## src/rtl/cpu_pkg.sv

```systemverilog
// Shared types for the execute-stage branch resolution path: branch kinds,
// RV32I branch funct3 codes, the registered resolution record and occupancy states.
package cpu_pkg;

    localparam int unsigned CPU_XLEN = 32;

    typedef enum logic [1:0] {
        KIND_NONE   = 2'b00,
        KIND_BRANCH = 2'b01,
        KIND_JAL    = 2'b10,
        KIND_JALR   = 2'b11
    } br_kind_e;

    localparam logic [2:0] F3_BEQ  = 3'b000;
    localparam logic [2:0] F3_BNE  = 3'b001;
    localparam logic [2:0] F3_BLT  = 3'b100;
    localparam logic [2:0] F3_BGE  = 3'b101;
    localparam logic [2:0] F3_BLTU = 3'b110;
    localparam logic [2:0] F3_BGEU = 3'b111;

    typedef struct packed {
        logic                taken;
        logic [CPU_XLEN-1:0] target;
        logic [CPU_XLEN-1:0] link;
        logic                mispredict;
        logic                illegal;
        logic                misalign;
    } br_res_t;

    typedef enum logic {
        OCC_EMPTY = 1'b0,
        OCC_FULL  = 1'b1
    } occ_state_e;

endpackage

```

## src/rtl/br_cond_eval.sv

```systemverilog
// Branch condition evaluator: equality and signed/unsigned magnitude compares
// of the two operands, selected by funct3 into a taken decision.
module br_cond_eval
    import cpu_pkg::*;
#(
    parameter int unsigned XLEN = CPU_XLEN
) (
    input  logic [XLEN-1:0] i_rs1,
    input  logic [XLEN-1:0] i_rs2,
    input  logic [2:0]      i_funct3,
    output logic            o_taken,
    output logic            o_illegal
);

    logic w_eq;
    logic w_ltu;
    logic w_lt;

    assign w_eq  = (i_rs1 == i_rs2);
    assign w_ltu = (i_rs1 < i_rs2);
    // Differing signs decide signed order alone; otherwise the low bits order the same as unsigned.
    assign w_lt  = (i_rs1[XLEN-1] != i_rs2[XLEN-1]) ? i_rs1[XLEN-1]
                                                     : (i_rs1[XLEN-2:0] < i_rs2[XLEN-2:0]);

    // funct3 select of the resolved condition; reserved codes flag illegal and never take.
    always_comb begin
        o_taken   = 1'b0;
        o_illegal = 1'b0;
        case (i_funct3)
            F3_BEQ:  o_taken = w_eq;
            F3_BNE:  o_taken = !w_eq;
            F3_BLT:  o_taken = w_lt;
            F3_BGE:  o_taken = !w_lt;
            F3_BLTU: o_taken = w_ltu;
            F3_BGEU: o_taken = !w_ltu;
            default: o_illegal = 1'b1;
        endcase
    end

endmodule

```

## src/rtl/branch_resolve_unit.sv

```systemverilog
// Execute-stage branch/jump resolution: computes taken/target/link, checks the
// fetch prediction and returns one registered result per instruction over valid/ready.
module branch_resolve_unit
    import cpu_pkg::*;
#(
    parameter int unsigned          XLEN     = CPU_XLEN,
    parameter logic [XLEN-1:0]      RESET_PC = '0
) (
    input  logic            clk_i,
    input  logic            rst_ni,
    input  logic            flush_i,
    input  logic            in_valid_i,
    output logic            in_ready_o,
    input  logic [1:0]      kind_i,
    input  logic [2:0]      funct3_i,
    input  logic [XLEN-1:0] rs1_i,
    input  logic [XLEN-1:0] rs2_i,
    input  logic [XLEN-1:0] pc_i,
    input  logic [XLEN-1:0] imm_i,
    input  logic            pred_taken_i,
    input  logic [XLEN-1:0] pred_target_i,
    output logic            out_valid_o,
    input  logic            out_ready_i,
    output logic            taken_o,
    output logic [XLEN-1:0] target_o,
    output logic [XLEN-1:0] link_o,
    output logic            mispredict_o,
    output logic            illegal_o,
    output logic            misalign_o
);

    occ_state_e      r_state;
    occ_state_e      w_state_nxt;
    br_res_t         r_res;
    br_res_t         w_res;

    logic            w_cond_taken;
    logic            w_cond_illegal;
    logic            w_accept;
    logic            w_xfer;
    logic [XLEN-1:0] w_pc_plus4;
    logic [XLEN-1:0] w_pc_rel;
    logic [XLEN-1:0] w_jalr_sum;
    logic [XLEN-1:0] w_jalr_target;
    logic [XLEN-1:0] w_taken_target;
    logic            w_taken;

    br_cond_eval #(.XLEN(XLEN)) u_cond (
        .i_rs1     (rs1_i),
        .i_rs2     (rs2_i),
        .i_funct3  (funct3_i),
        .o_taken   (w_cond_taken),
        .o_illegal (w_cond_illegal)
    );

    assign w_pc_plus4    = pc_i + {{(XLEN-3){1'b0}}, 3'd4};
    assign w_pc_rel      = pc_i + imm_i;
    assign w_jalr_sum    = rs1_i + imm_i;
    assign w_jalr_target = w_jalr_sum & ~{{(XLEN-1){1'b0}}, 1'b1};

    assign out_valid_o = (r_state == OCC_FULL);
    assign in_ready_o  = !flush_i && (!out_valid_o || out_ready_i);
    assign w_accept    = in_valid_i && in_ready_o;
    assign w_xfer      = out_valid_o && out_ready_i;

    // Per-kind taken decision and taken-path target.
    always_comb begin
        w_taken        = 1'b0;
        w_taken_target = w_pc_rel;
        case (br_kind_e'(kind_i))
            KIND_BRANCH: w_taken = w_cond_taken && !w_cond_illegal;
            KIND_JAL:    w_taken = 1'b1;
            KIND_JALR: begin
                w_taken        = 1'b1;
                w_taken_target = w_jalr_target;
            end
            default:     w_taken = 1'b0;
        endcase
    end

    // Assemble the resolution record; illegal branches never request a redirect.
    always_comb begin
        w_res            = '0;
        w_res.taken      = w_taken;
        w_res.target     = w_taken ? w_taken_target : w_pc_plus4;
        w_res.link       = w_pc_plus4;
        w_res.illegal    = (br_kind_e'(kind_i) == KIND_BRANCH) && w_cond_illegal;
        w_res.misalign   = w_taken && w_res.target[1];
        if (w_res.illegal) begin
            w_res.mispredict = 1'b0;
        end else begin
            w_res.mispredict = (w_taken != pred_taken_i) ||
                               (w_taken && (w_res.target != pred_target_i));
        end
    end

    // Occupancy next-state: flush empties the slot regardless of accept or hold.
    always_comb begin
        w_state_nxt = r_state;
        case (r_state)
            OCC_EMPTY: begin
                if (flush_i)       w_state_nxt = OCC_EMPTY;
                else if (w_accept) w_state_nxt = OCC_FULL;
                else               w_state_nxt = OCC_EMPTY;
            end
            OCC_FULL: begin
                if (flush_i)                   w_state_nxt = OCC_EMPTY;
                else if (w_xfer && !w_accept)  w_state_nxt = OCC_EMPTY;
                else                           w_state_nxt = OCC_FULL;
            end
            default: w_state_nxt = OCC_EMPTY;
        endcase
    end

    // Occupancy state register.
    always_ff @(posedge clk_i or negedge rst_ni) begin
        if (!rst_ni) begin
            r_state <= OCC_EMPTY;
        end else begin
            r_state <= w_state_nxt;
        end
    end

    // Result register: loads only on accept, so a stalled result stays frozen.
    always_ff @(posedge clk_i or negedge rst_ni) begin
        if (!rst_ni) begin
            r_res            <= '0;
            r_res.target     <= RESET_PC;
            r_res.link       <= RESET_PC;
        end else if (w_accept) begin
            r_res <= w_res;
        end else begin
            r_res <= r_res;
        end
    end

    assign taken_o      = r_res.taken;
    assign target_o     = r_res.target;
    assign link_o       = r_res.link;
    assign mispredict_o = r_res.mispredict;
    assign illegal_o    = r_res.illegal;
    assign misalign_o   = r_res.misalign;

endmodule
```

## config.mk

```make
export PLATFORM = ihp-sg13g2
export DESIGN_NAME = branch_resolve_unit
export DESIGN_NICKNAME = d
export VERILOG_FILES = /design/src/rtl/cpu_pkg.sv /design/src/rtl/br_cond_eval.sv /design/src/rtl/branch_resolve_unit.sv
export SDC_FILE = /design/constraint.sdc
export NUM_CORES = 1
export LEC_CHECK = 0
export ABC_AREA = 1
export BUFFER_PORTS_ARGS = -buffer_cell sg13g2_buf_2
export CAP_MARGIN = 40
export CELL_PAD_IN_SITES_DETAIL_PLACEMENT = 1
export CELL_PAD_IN_SITES_GLOBAL_PLACEMENT = 1
export CORE_UTILIZATION = 44
export CTS_BUF_LIST = sg13g2_buf_4 sg13g2_buf_8
export CTS_CLUSTER_SIZE = 5
export DETAILED_ROUTE_END_ITERATION = 8
export PLACE_DENSITY = 0.94
export SYNTH_ARGS = -nofsm -noshare
export SYNTH_HDL_FRONTEND = slang
export SYNTH_HIERARCHICAL = 1
export SYNTH_SLANG_ARGS = --single-unit
```

## constraint.sdc

```tcl
create_clock -name clk_i -period 7.5 [get_ports clk_i]
set_input_delay 1.5 -clock clk_i [delete_from_list [all_inputs] [get_ports clk_i]]
set_output_delay 1.5 -clock clk_i [all_outputs]
set_load 0.02 [all_outputs]
```

# --- Word level (Yosys, flattened, before mapping) ---
# Cells that the tools add are included.
totals:
  regBits: 69
  inputBits: 171
  output_inout_bits: 70
  wordCells: 56
op_classes:
  n_addsub: 3
  order_cmp: 2
  eq_ne: 12
  muxes: 12
  bitwise: 1
  n_reduce_logical: 19
op_table:
  columns: ["cell", "n"]
  rows:
  - ["$add A32 B32 Y32", 2]
  - ["$mux W32", 2]
  - ["$add A32 B3 Y32 const B", 1]
  - ["$eq A32 B32 Y1", 1]
  - ["$lt A32 B32 Y1", 1]
  - ["$ne A32 B32 Y1", 1]
  - ["$lt A31 B31 Y1", 1]
  - ["$eq A3 B3 Y1 const B", 4]
  - ["$logic_and A1 B1 Y1", 8]
  - ["$mux W1", 7]
  - ["$logic_not A1 Y1", 6]
  - ["$pmux W1 S6", 1]
  - ["$reduce_or A6 Y1", 1]
  - ["$eq A2 B2 Y1 const B", 2]
  - ["$pmux W1 S2", 2]
  - ["$eq A3 B1 Y1 const B", 1]
  - ["$logic_not A3 Y1", 1]
  - ["$eq A2 B1 Y1 const B", 1]
  - ["$logic_or A1 B1 Y1", 2]
  - ["$ne A1 B1 Y1", 2]
  - ["$reduce_or A2 Y1", 1]
  - ["$not A1 Y1", 1]

# --- Longest topological paths before layout ---
# Gate-level depths: netlist of run 1.
logic_depth:
  depth_word: 11
  ltp_mapped: 56
  depth_no_buf: 55

# --- Cells and area by module ---
# The synthesis of run 1 kept the hierarchy.
modules_own_cells:
  columns: ["module", "n_inst", "cells_each", "area_each_um2", "seq_area_each_um2"]
  rows:
  - ["branch_resolve_unit", 1, 1203, 12911.3, 3380.2]
  - ["br_cond_eval", 1, 252, 2015.5, 0.0]

# --- Least setup slack after synthesis of run 1 ---
# No wires, ideal clock.
synth_path:
  path_kind: "input -> register"
  from: "input port rs2_i[18]"
  to: "register r_res (netlist bit mispredict_o)"
  setup_ps: 118
  t_arrival_ps: 4773
  required_ps: 7382
  path_slack_ps: 2609
  stages: 51
  n_path_buf: 1
  cell_sequence: "inv_2 > nor2_1 > a21o_1 > nor3_1 > nand2b_1 > nor3_2 > nand2_1 > nand2_1 > nand2_1 > nand2_1 > nand2_1 > nand2_1 > nand3_1 > nand2_1 > nand4_1 > nand2_1 > buf_1 > nand2_1 > [... 15 more ...] > nand2b_1 > nor2_1 > nand2_1 > nor3_1 > nand2b_1 > nor3_1 > nor2b_1 > nand2_1 > nor2_1 > nand3_1 > nor2_1 > nand2b_1 > nor2_1 > nand2_1 > nor3_2 > nand3_1 > nand2_2 > nand2_2"
synth_between:
  elab_chain_len: 11
  elab_cells_between_ends: 16
  classes_between: "order compare: 2; eq/ne: 3; mux: 5; reduce/logical: 6"
synth_rtl:
  columns: ["element", "line_no", "text"]
  rows:
  - ["from (decl)", "branch_resolve_unit.sv:17", "input logic [XLEN-1:0] rs2_i,"]
  - ["$lt A31 B31 Y1", "br_cond_eval.sv:23", ": (i_rs1[XLEN-2:0] < i_rs2[XLEN-2:0]);"]
  - ["$mux W1", "br_cond_eval.sv:22", "assign w_lt = (i_rs1[XLEN-1] != i_rs2[XLEN-1]) ? i_rs1[XLEN-1]"]
  - ["$logic_not A1 Y1", "br_cond_eval.sv:33", "F3_BGE: o_taken = !w_lt;"]
  - ["$pmux W1 S6 *", "br_cond_eval.sv:29", "case (i_funct3)"]
  - ["named net w_cond_taken", "branch_resolve_unit.sv:37", "logic w_cond_taken;"]
  - ["$logic_and A1 B1 Y1 *", "branch_resolve_unit.sv:71", "KIND_BRANCH: w_taken = w_cond_taken && !w_cond_illegal;"]
  - ["$pmux W1 S2 *", "branch_resolve_unit.sv:70", "case (br_kind_e'(kind_i))"]
  - ["$mux W32", "branch_resolve_unit.sv:85", "w_res.target = w_taken ? w_taken_target : w_pc_plus4;"]
  - ["$ne A32 B32 Y1", "branch_resolve_unit.sv:93", "(w_taken && (w_res.target != pred_target_i));"]
  - ["$logic_and A1 B1 Y1", "branch_resolve_unit.sv:93", null]
  - ["$logic_or A1 B1 Y1 *", "branch_resolve_unit.sv:92", "w_res.mispredict = (w_taken != pred_taken_i) ||"]
  - ["$mux W1 *", "branch_resolve_unit.sv:89", "if (w_res.illegal) begin"]
  - ["to (signal assigned)", "branch_resolve_unit.sv:131", "r_res <= w_res;"]
  - ["to (signal assigned)", "branch_resolve_unit.sv:133", "r_res <= r_res;"]
  - ["to (decl)", "branch_resolve_unit.sv:34", "br_res_t r_res;"]
# Mark *: on every way through the listed nets, which the timed path passes. The rest lies on a longest branch.
# A chain may end at the register's enable or synchronous reset.

# --- Worst setup path in the final report of run 1 ---
layout_path:
  from: "input port rs1_i[15]"
  to: "register r_res (netlist bit mispredict_o)"
layout_between:
  elab_chain_len: 11
  elab_cells_between_ends: 18
  classes_between: "add/sub: 1; order compare: 2; eq/ne: 3; mux: 6; reduce/logical: 6"
layout_rtl:
  columns: ["element", "line_no", "text"]
  rows:
  - ["from (decl)", "branch_resolve_unit.sv:16", "input logic [XLEN-1:0] rs1_i,"]
  - ["$lt A31 B31 Y1", "br_cond_eval.sv:23", null]
  - ["$mux W1", "br_cond_eval.sv:22", null]
  - ["$logic_not A1 Y1", "br_cond_eval.sv:33", null]
  - ["$pmux W1 S6 *", "br_cond_eval.sv:29", null]
  - ["named net w_cond_taken", "branch_resolve_unit.sv:37", null]
  - ["$logic_and A1 B1 Y1 *", "branch_resolve_unit.sv:71", null]
  - ["$pmux W1 S2 *", "branch_resolve_unit.sv:70", null]
  - ["$mux W32", "branch_resolve_unit.sv:85", null]
  - ["$ne A32 B32 Y1", "branch_resolve_unit.sv:93", null]
  - ["$logic_and A1 B1 Y1", "branch_resolve_unit.sv:93", null]
  - ["$logic_or A1 B1 Y1 *", "branch_resolve_unit.sv:92", null]
  - ["$mux W1 *", "branch_resolve_unit.sv:89", null]
# Marks and branches as above.

==> qor.yml, run 1 <==
drive_above_1_share: 0.206
synthFlopType: "dfrbpq_1"
syn-instance-count: 1455
worst_ir_drop_vdd_v: 0.00255
holdPathStages: 2
holdCritPathClass: "register to register"
grt_pass1_wl_um: 67700
syn_area_per_cell_um2: 10.3
nWellTaps: 0
initial_utilization: 0.448
yosys_warnings: 4
cts.sinks: 69
hpwl_um: 38900
postCtsSetupRepairBufs: 0
antenna_cells: 0
routedWlPerCell_um: 25.6
power_density_mw_per_mm2: 73.8
critical_path_required_ns: 7.61
synthTopCellsByCount: "nand2_1, inv_1, nand3_1"
wl_um: 44400
fmax_mhz: 171
cp_max_fo: 8
yosysTopAreaCell: "dfrbpq_1"
status: "finished, violations left"
die_y_um: 219
worst-setup-path-type: "input port to register"
end_kind: "register"
switching_share: 0.309
yosysMostFrequentCell: "nand2_1"
yosys.area.top_type_share: 0.226
synth_area_mm2: 0.0149
dieArea_mm2: 0.0480
cp_slowest_cell: "nor2b_1"
cp_slowest_stage_delay_ns: 0.32
intPower_uw: 894
cts_resized: 0
grt_antenna_before_repair: 0
comb_power_share: 0.321
cts.clk_slew.worst_paths_ns: 0.03
syn_nets: 1626
num_rows: 48
crit_top_cell: "nand2_1"
grt_pass1_vias: 10200
drt_iter0_drc: 480
ios: 241
gp_congestion: 0.560
htreeDepth: 4
dr.pass1.iters: 5
violations: "max-fanout violations"
clkLatencyLatePin_ns: 0.23
synth-seq-area-share: 0.226
worst_pin_slew_ns: 0.306
place_ws_ns: 1.41
ant_nets: 0
viasPerCell: 5.58
finClkSkew_ns: 0.00469
synth_cell_types: 30
cts_tree: "done"
cts_made_buffers: 17
rsz0062_at_grt: "false"
grt_max_degree: 17
nNetsFinal: 1901
maxCapViolations: 0
cp-start-kind: "input port"
core-area_mm2: 0.0334
pwr-share-clk: 0.224
cts_root_buf: "buf_8"
pwr-share-seq: 0.455
worst_slack_ns: 1.67
fillers: 2833
port_buffers: 240
ys_top_cells_by_area: "dfrbpq_1, nand2_1, inv_1"
die_x_um: 219
maxSlewViolCount: 0
fin_crit_ns: 5.83
num_vias: 9704
hold_violations: 0
grt_overflow: 0
finalSetupTns_ns: 0
critPathArrivalTime_ns: 5.95
setup_viol: 0
p_leak_uw: 0.851
period_share: 0.778
grt_use_total: 0.121
worst_hold_slack_ns: 0.299
synth_seq_cells: 69
synthToLayoutAreaGrowth_pct: 17.6
clk_path_buf_depth: 2
drc: 0
reg2reg_depth: 10
hold_buffers: 0
switching_power_uw: 401
drv_fanout: 1
relSlewSlack: 0.878
## worst max-delay path, delay by kind of cell
family | cells | cell delay (ns)
compound gates | 1 | 0.09
xor+xnor | 1 | 0.13
simple gates | 46 | 4.12
buf+inv | 1 | 0.08
## through the flow
stage	cell area (µm²)	power (µW)	instances	util
6_report	17600	1300	1739	0.526
5_1_grt	17600	1370	1739	0.526
4_1_cts	17600	1300	1739	0.526
3_5_place_dp	17100	1010	1711	0.512
3_3_place_gp	17100	988	1711	0.512
2_1_floorplan	14900	836	1455	-
## layout by cell type (no fill, tap or decap), drive strengths merged
master,count
nand2,443
buf,300
inv,277
nor2,139
nand3,130
a21oi,116
dfrbpq,69
nand2b,57
o21ai,43
xnor2,35
nand3b,34
nor3,20
nor2b,16
xor2,12
mux2,11
and2,8
a22oi,8
or2,7
nand4,7
a21o,7
## sequential cells by signal, indices dropped and copies added, names as in the netlist
register and flops:
illegal_o 1, target_o 32, link_o 32, out_valid_o 1
taken_o 1, misalign_o 1, mispredict_o 1
## logic make-up (layout without fill, tap and decap cells)
family / after synthesis / in the layout / synth area share
and+or+nand+nor: 861 / 861 / 0.485
buffers and inverters: 293 / 577 / 0.121
AOI/OAI and AO/OA: 174 / 174 / 0.108
DFF: 69 / 69 / 0.226
xor gates and xnor gates: 47 / 47 / 0.0457
muxes: 11 / 11 / 0.0135
## final timing paths
kind,endpoint,from,slack (ns)
worst max-delay path,mispredict_o,rs1_i[15],1.67
min in group asynchronous,taken_o,rst_ni,1.51
worst min register to register,link_o[2],link_o[2],0.30
worst max register to register,target_o[25],out_valid_o,5.56
worst min-delay path,link_o[2],link_o[2],0.30
max in group asynchronous,target_o[19],rst_ni,4.75
## power by group through the flow
stage | combinational, µW | sequential, µW | clock (µW)
after floorplan | 216 | 621 | 0
after global placement | 398 | 590 | 0
after detailed placement | 414 | 592 | 0
after CTS | 417 | 589 | 296
after global routing | 460 | 592 | 313
final | 416 | 589 | 291
## per-layer routing
layer	part of all wire	wire length, µm	track usage
Metal5	0.00036	16	0
Metal4	0.032	1430	0.00146
Metal3	0.43	19200	0.187
Metal2	0.54	23800	0.308
## final cells by class
type                       instances  area (µm²)  share of cell area
multi-input combinational       1093        9740               0.555
sequential                        69        3380               0.193
clock buffer                      17         401              0.0228
timing repair buffer             283        2490               0.142
clock inverter                    11        59.9             0.00341
inverter                         266        1480              0.0842
Note: power is estimated with default switching activity, not from simulation.
==> run 2: changes to the inputs <==
--- a/config.mk
+++ b/config.mk
@@ -10,11 +10,11 @@
 export CAP_MARGIN = 40
 export CELL_PAD_IN_SITES_DETAIL_PLACEMENT = 1
 export CELL_PAD_IN_SITES_GLOBAL_PLACEMENT = 1
-export CORE_UTILIZATION = 44
+export CORE_UTILIZATION = 41
 export CTS_BUF_LIST = sg13g2_buf_4 sg13g2_buf_8
 export CTS_CLUSTER_SIZE = 5
 export DETAILED_ROUTE_END_ITERATION = 8
-export PLACE_DENSITY = 0.94
+export PLACE_DENSITY = 0.89
 export SYNTH_ARGS = -nofsm -noshare
 export SYNTH_HDL_FRONTEND = slang
 export SYNTH_HIERARCHICAL = 1
==> constraint.sdc (replaced) <==
create_clock -name clk_i -period 5.7 [get_ports clk_i]
set_input_delay 1.14 -clock clk_i [delete_from_list [all_inputs] [get_ports clk_i]]
set_output_delay 1.14 -clock clk_i [all_outputs]
set_load 0.02 [all_outputs]
==> qor.yml, run 2 (synthesis gave the netlist of run 1 again) <==
relSlewSlack: 0.856  # -0.0222
antenna_cells: 0  # unchanged
violations: "max-fanout violations"
grt_antenna_before_repair: 0  # unchanged
setup_viol: 0  # unchanged
hold_buffers: 0  # unchanged
wl_um: 44600  # +0.36%
power_density_mw_per_mm2: 96.5  # +31%
core-area_mm2: 0.0359  # +7.7%
critPathArrivalTime_ns: 5.28  # -0.67 ns
r2r-start: "out_valid_o"
cts.clk_slew.worst_paths_ns: 0.03  # about the same
timing.rr.end: "target_o[18]"
cp_slowest_cell: "nor3_2"
cp_slowest_stage_delay_ns: 0.18  # -0.14 ns
crit_top_cell: "nand2_1"
dieArea_mm2: 0.0510  # +6.1%
nWellTaps: 0  # unchanged
critical_path_required_ns: 5.82  # -1.79 ns
hold_violations: 0  # unchanged
critPathCapture: "mispredict_o"
drt_iter0_drc: 561  # +17%
grt_pass1_wl_um: 68200  # +0.78%
finClkSkew_ns: 0.00353  # -0.00116 ns
cts_tree: "done"
ios: 241  # unchanged
layout_common_cells: "nand2_1, inv_1, buf_2"
pwr-share-seq: 0.454  # about the same
cts.sinks: 69  # unchanged
status: "finished, violations left"
final_core_util: 0.493  # -0.0335
switching_share: 0.310  # +0.000350
num_rows: 50  # +4.2%
intPower_uw: 1180  # +32%
ff2ff_setup_slack_ns: 3.87  # -1.69 ns
layout_commonest_cell: "nand2_1"
cp-start-kind: "input port"
ant_nets: 0  # unchanged
drv_fanout: 1  # unchanged
htreeDepth: 4  # unchanged
cts_root_buf: "buf_8"
reg2reg_depth: 9  # -1
routedWlPerCell_um: 25.5  # about the same
grt_use_total: 0.114  # -0.00699
initial_utilization: 0.416  # -0.0320
fin_crit_ns: 5.17
holdPathStages: 2  # unchanged
fillers: 3007  # +6.1%
clkLatencyLatePin_ns: 0.23  # about the same
nNetsFinal: 1909  # +0.42%
worst_ir_drop_vdd_v: 0.00157  # -39%
path_buf_inv: 2  # +1
maxSlewViolCount: 0  # unchanged
hpwl_um: 38800  # -0.27%
die_x_um: 226  # +3.0%
grt_max_degree: 17  # unchanged
holdCritPathClass: "register to register"
period_share: 0.906
synthToLayoutAreaGrowth_pct: 18.6
place_area_mm2: 0.0171  # +0.17%
drc: 0  # unchanged
grt_overflow: 0  # unchanged
grt_pass1_vias: 10300  # +1.1%
p_leak_uw: 1.01  # +18%
stdcell_area_mm2: 0.0177  # +0.84%
gp_congestion: 0.560  # about the same
clk_path_buf_depth: 2  # unchanged
cp_max_fo: 8  # unchanged
fmax_mhz: 194
crit_cells: 52  # +6.1%
drive_above_1_share: 0.218  # +0.0117
maxCapViolations: 0  # unchanged
dr.pass1.iters: 5  # unchanged
die_y_um: 226  # +3.0%
pwr-share-clk: 0.224  # about the same
switching_power_uw: 529  # +32%
port_buffers: 240  # unchanged
crit_path_start: "rs1_i[4]"
instances_no_fill: 1747  # +0.46%
post-place-cells: 1715  # +0.23%
num_vias: 9777  # +0.75%
comb_power_share: 0.322  # about the same
viasPerCell: 5.60  # +0.29%
end_kind: "register"
cts_made_buffers: 17  # unchanged
path_delay_family: "simple AND/OR/NAND/NOR gates"
worst_pin_slew_ns: 0.362  # +0.0556 ns
worst-setup-path-type: "input port to register"
==> run 2: changes by cell type in the layout (fill, tap and decap cells not counted), sizes merged <==
cell  previous run  this run
buf            300       308
==> run 2: power by group through the flow <==
stage                     clock network (µW)  logic, µW  registers (µW)
after floorplan                            0        284             817
after global placement                     0        524             778
after detailed placement                   0        542             780
after CTS                                387        546             776
after global routing                     406        608             782
final                                    382        550             776
==> run 2: area by class of cell <==
type | count | area (µm²) | area share
sequential | 69 | 3380 | 0.191
clock buffer | 17 | 401 | 0.0227
timing repair buffer | 291 | 2550 | 0.144
clock inverter | 11 | 59.9 | 0.00338
multi-input combinational | 1093 | 9830 | 0.555
inverter | 266 | 1480 | 0.0838
==> run 2: worst min-delay path by stage <==
| stage | endpoint | slack (ns) | startpoint |
|---|---|---|---|
| after global placement | link_o[2] | 0.28 | link_o[2] |
| after floorplan | illegal_o | 0.33 | illegal_o |
| after CTS | link_o[2] | 0.30 | link_o[2] |
| final | link_o[2] | 0.29 | link_o[2] |
| after detailed placement | link_o[2] | 0.29 | link_o[2] |
| after global routing | link_o[2] | 0.31 | link_o[2] |
==> run 2: through the flow <==
stage	setup TNS, ns	setup WS, ns	total power [µW]	hold WS, ns
floorplan	0	1.17	1100	0.328
global placement	0	0.0192	1300	0.276
detailed placement	-0.0868	-0.0868	1320	0.287
CTS	0	0.126	1710	0.296
global route	-0.0227	-0.0227	1800	0.307
finish	0	0.533	1710	0.290
==> run 2: routing by layer <==
layer | GRT usage | vias to the layer above | routed length [µm]
Metal5 | 0 | - | 0
Metal4 | 0 | 0 | 1170
Metal3 | 0.184 | 178 | 19700
Metal2 | 0.282 | 4454 | 23700
Metal1 | - | 5145 | -
==> run 2: what timing repair did <==
item,4_1_cts,5_1_grt
gates resized for setup,0,22
setup buffers,0,4
endpoints found under the setup margin,0,1
==> run 2: worst register-to-register path: cells and delay by family, from the launching register on <==
kind / cells / stage delay (ns)
AO/OA/AOI/OAI: 2 / 0.20
buffers and inverters: 5 / 0.98
AND/OR/NAND/NOR: 2 / 0.32
flip-flops: 1 / 0.19
==> run 3: changes to the inputs <==
--- a/config.mk
+++ b/config.mk
@@ -15,6 +15,7 @@
 export CTS_CLUSTER_SIZE = 5
 export DETAILED_ROUTE_END_ITERATION = 8
 export PLACE_DENSITY = 0.89
+export REMOVE_ABC_BUFFERS = 1
 export SYNTH_ARGS = -nofsm -noshare
 export SYNTH_HDL_FRONTEND = slang
 export SYNTH_HIERARCHICAL = 1
==> qor.yml, run 3 (synthesis gave the netlist of run 1 again) <==
status: "finished, violations left"
violations: "max-fanout violations"
fin_crit_ns: 5.22  # +0.0511 ns
hold_violations: 0  # unchanged
worst_pin_slew_ns: 0.337  # -0.0245 ns
ant_nets: 0  # unchanged
hpwl_um: 39100  # +0.80%
die_y_um: 226  # unchanged
post-place-cells: 1715  # unchanged
core-area_mm2: 0.0359  # unchanged
clkLatencyLatePin_ns: 0.24  # about the same
cp_slowest_stage_delay_ns: 0.14  # -0.04 ns
num_rows: 50  # unchanged
maxSlewViolCount: 0  # unchanged
routedWlPerCell_um: 25.9  # +1.3%
hold_buffers: 0  # unchanged
cts.clk_slew.worst_paths_ns: 0.03  # about the same
drc: 0  # unchanged
setup_viol: 0  # unchanged
maxCapViolations: 0  # unchanged
multi_input_area_mm2: 0.00976  # -0.66%
holdCritPathClass: "register to register"
relSlewSlack: 0.866  # +0.00979
dieArea_mm2: 0.0510  # unchanged
route.metal4.wl_um: 1330  # +13%
final_core_util: 0.490  # -0.00242
nWellTaps: 0  # unchanged
nNetsFinal: 1906  # -0.16%
fillers: 3032  # +0.83%
layout_commonest_cell: "nand2_1"
finClkSkew_ns: 0.00403  # +0.000501 ns
fmax_mhz: 192  # -0.98%
wl_um: 45100  # +1.1%
critical_path_required_ns: 5.82  # about the same
drt_iter0_drc: 547  # -2.5%
wl_metal2_um: 24900  # +4.9%
grt_pass1_vias: 10200  # -1.3%
worst_ir_drop_vdd_v: 0.00237  # +52%
grt_overflow: 0  # unchanged
port_buffers: 240  # unchanged
seq_area_mm2: 0.00338  # unchanged
instances_no_fill: 1744  # -0.17%
power_density_mw_per_mm2: 96.9  # +0.41%
grt_pass1_wl_um: 68800  # +0.92%
gp_congestion: 0.537  # -4.1%
grt_use_total: 0.116  # +0.00185
cts_tree: "done"
drv_fanout: 1  # unchanged
layout_common_cells: "nand2_1, inv_1, buf_2"
crit_top_cell: "nand2_1"
antenna_cells: 0  # unchanged
place_ws_ns: 0.0499  # +0.137 ns
die_x_um: 226  # unchanged
clk_path_buf_depth: 2  # unchanged
cts.sinks: 69  # unchanged
cp-start-kind: "input port"
ios: 241  # unchanged
worst-setup-path-type: "input port to register"
synthToLayoutAreaGrowth_pct: 18.0
grt_max_degree: 17  # unchanged
viasPerCell: 5.60  # +0.12%
critPathArrivalTime_ns: 5.34  # +0.06 ns
htreeDepth: 4  # unchanged
dr.pass1.iters: 5  # unchanged
cts_made_buffers: 17  # unchanged
worst_slack_ns: 0.482  # -0.0511 ns
drive_above_1_share: 0.209  # -0.00880
cts_root_buf: "buf_8"
initial_utilization: 0.416  # unchanged
p_leak_uw: 1.01  # about the same
num_vias: 9772  # -0.051%
cp_max_fo: 6  # -2
cp_slowest_cell: "nand3_1"
end_kind: "register"
metal3_length_um: 18900  # -4.1%
period_share: 0.915  # +0.00896
grt_antenna_before_repair: 0  # unchanged
## run 3: report_power, final
part	internal, µW	switching (µW)	total, µW
Clock	223	169	393
Combinational	212	332	544
Sequential	742	27.6	769
## run 3: metal layers
metal	vias up	global-route usage	share of wire
Metal5	-	0	0
Metal3	206	0.176	0.42
Metal2	4441	0.301	0.55
Metal4	0	0.000258	0.030
Metal1	5125	-	-
## run 3: cell type report
class	instances	share of cell area
Clock buffer	17	0.0228
Sequential cell	69	0.192
Multi-Input combinational cell	1093	0.554
Inverter	266	0.0841
Clock inverter	11	0.00340
Timing Repair Buffer	288	0.144
## run 3: critical path: cells and delay by family
family	cells	cell delay (ns)
buffers and inverters	2	0.20
xor gates and xnor gates	1	0.10
AOI/OAI and AO/OA	1	0.10
and+or+nand+nor	48	3.79
## run 3: worst paths after layout
check | cells past startpoint | from | slack (ns) | end
worst max-delay path | 52 | rs1_i[13] | 0.48 | mispredict_o
worst min-delay path | 2 | link_o[4] | 0.29 | link_o[4]
worst max register to register | 10 | out_valid_o | 3.83 | target_o[5]
worst min register to register | 2 | link_o[4] | 0.29 | link_o[4]
max in group asynchronous | 4 | rst_ni | 3.77 | link_o[13]
min in group asynchronous | 1 | rst_ni | 1.11 | target_o[29]
## run 3: per-stage QoR
stage          instance area [µm²]  total power, µW  hold slack, ns   TNS, ns
2_1_floorplan                14600             1090           0.330         0
3_3_place_gp                 17100             1290           0.278         0
3_5_place_dp                 17100             1320           0.280         0
4_1_cts                      17600             1720           0.291         0
5_1_grt                      17600             1800           0.311  -0.00482
6_report                     17600             1710           0.289         0
## run 3: what timing repair did
item	CTS	global route
setup buffers	0	1
resized for setup	0	6
hold endpoints to repair	0	0
setup endpoints to repair	0	1
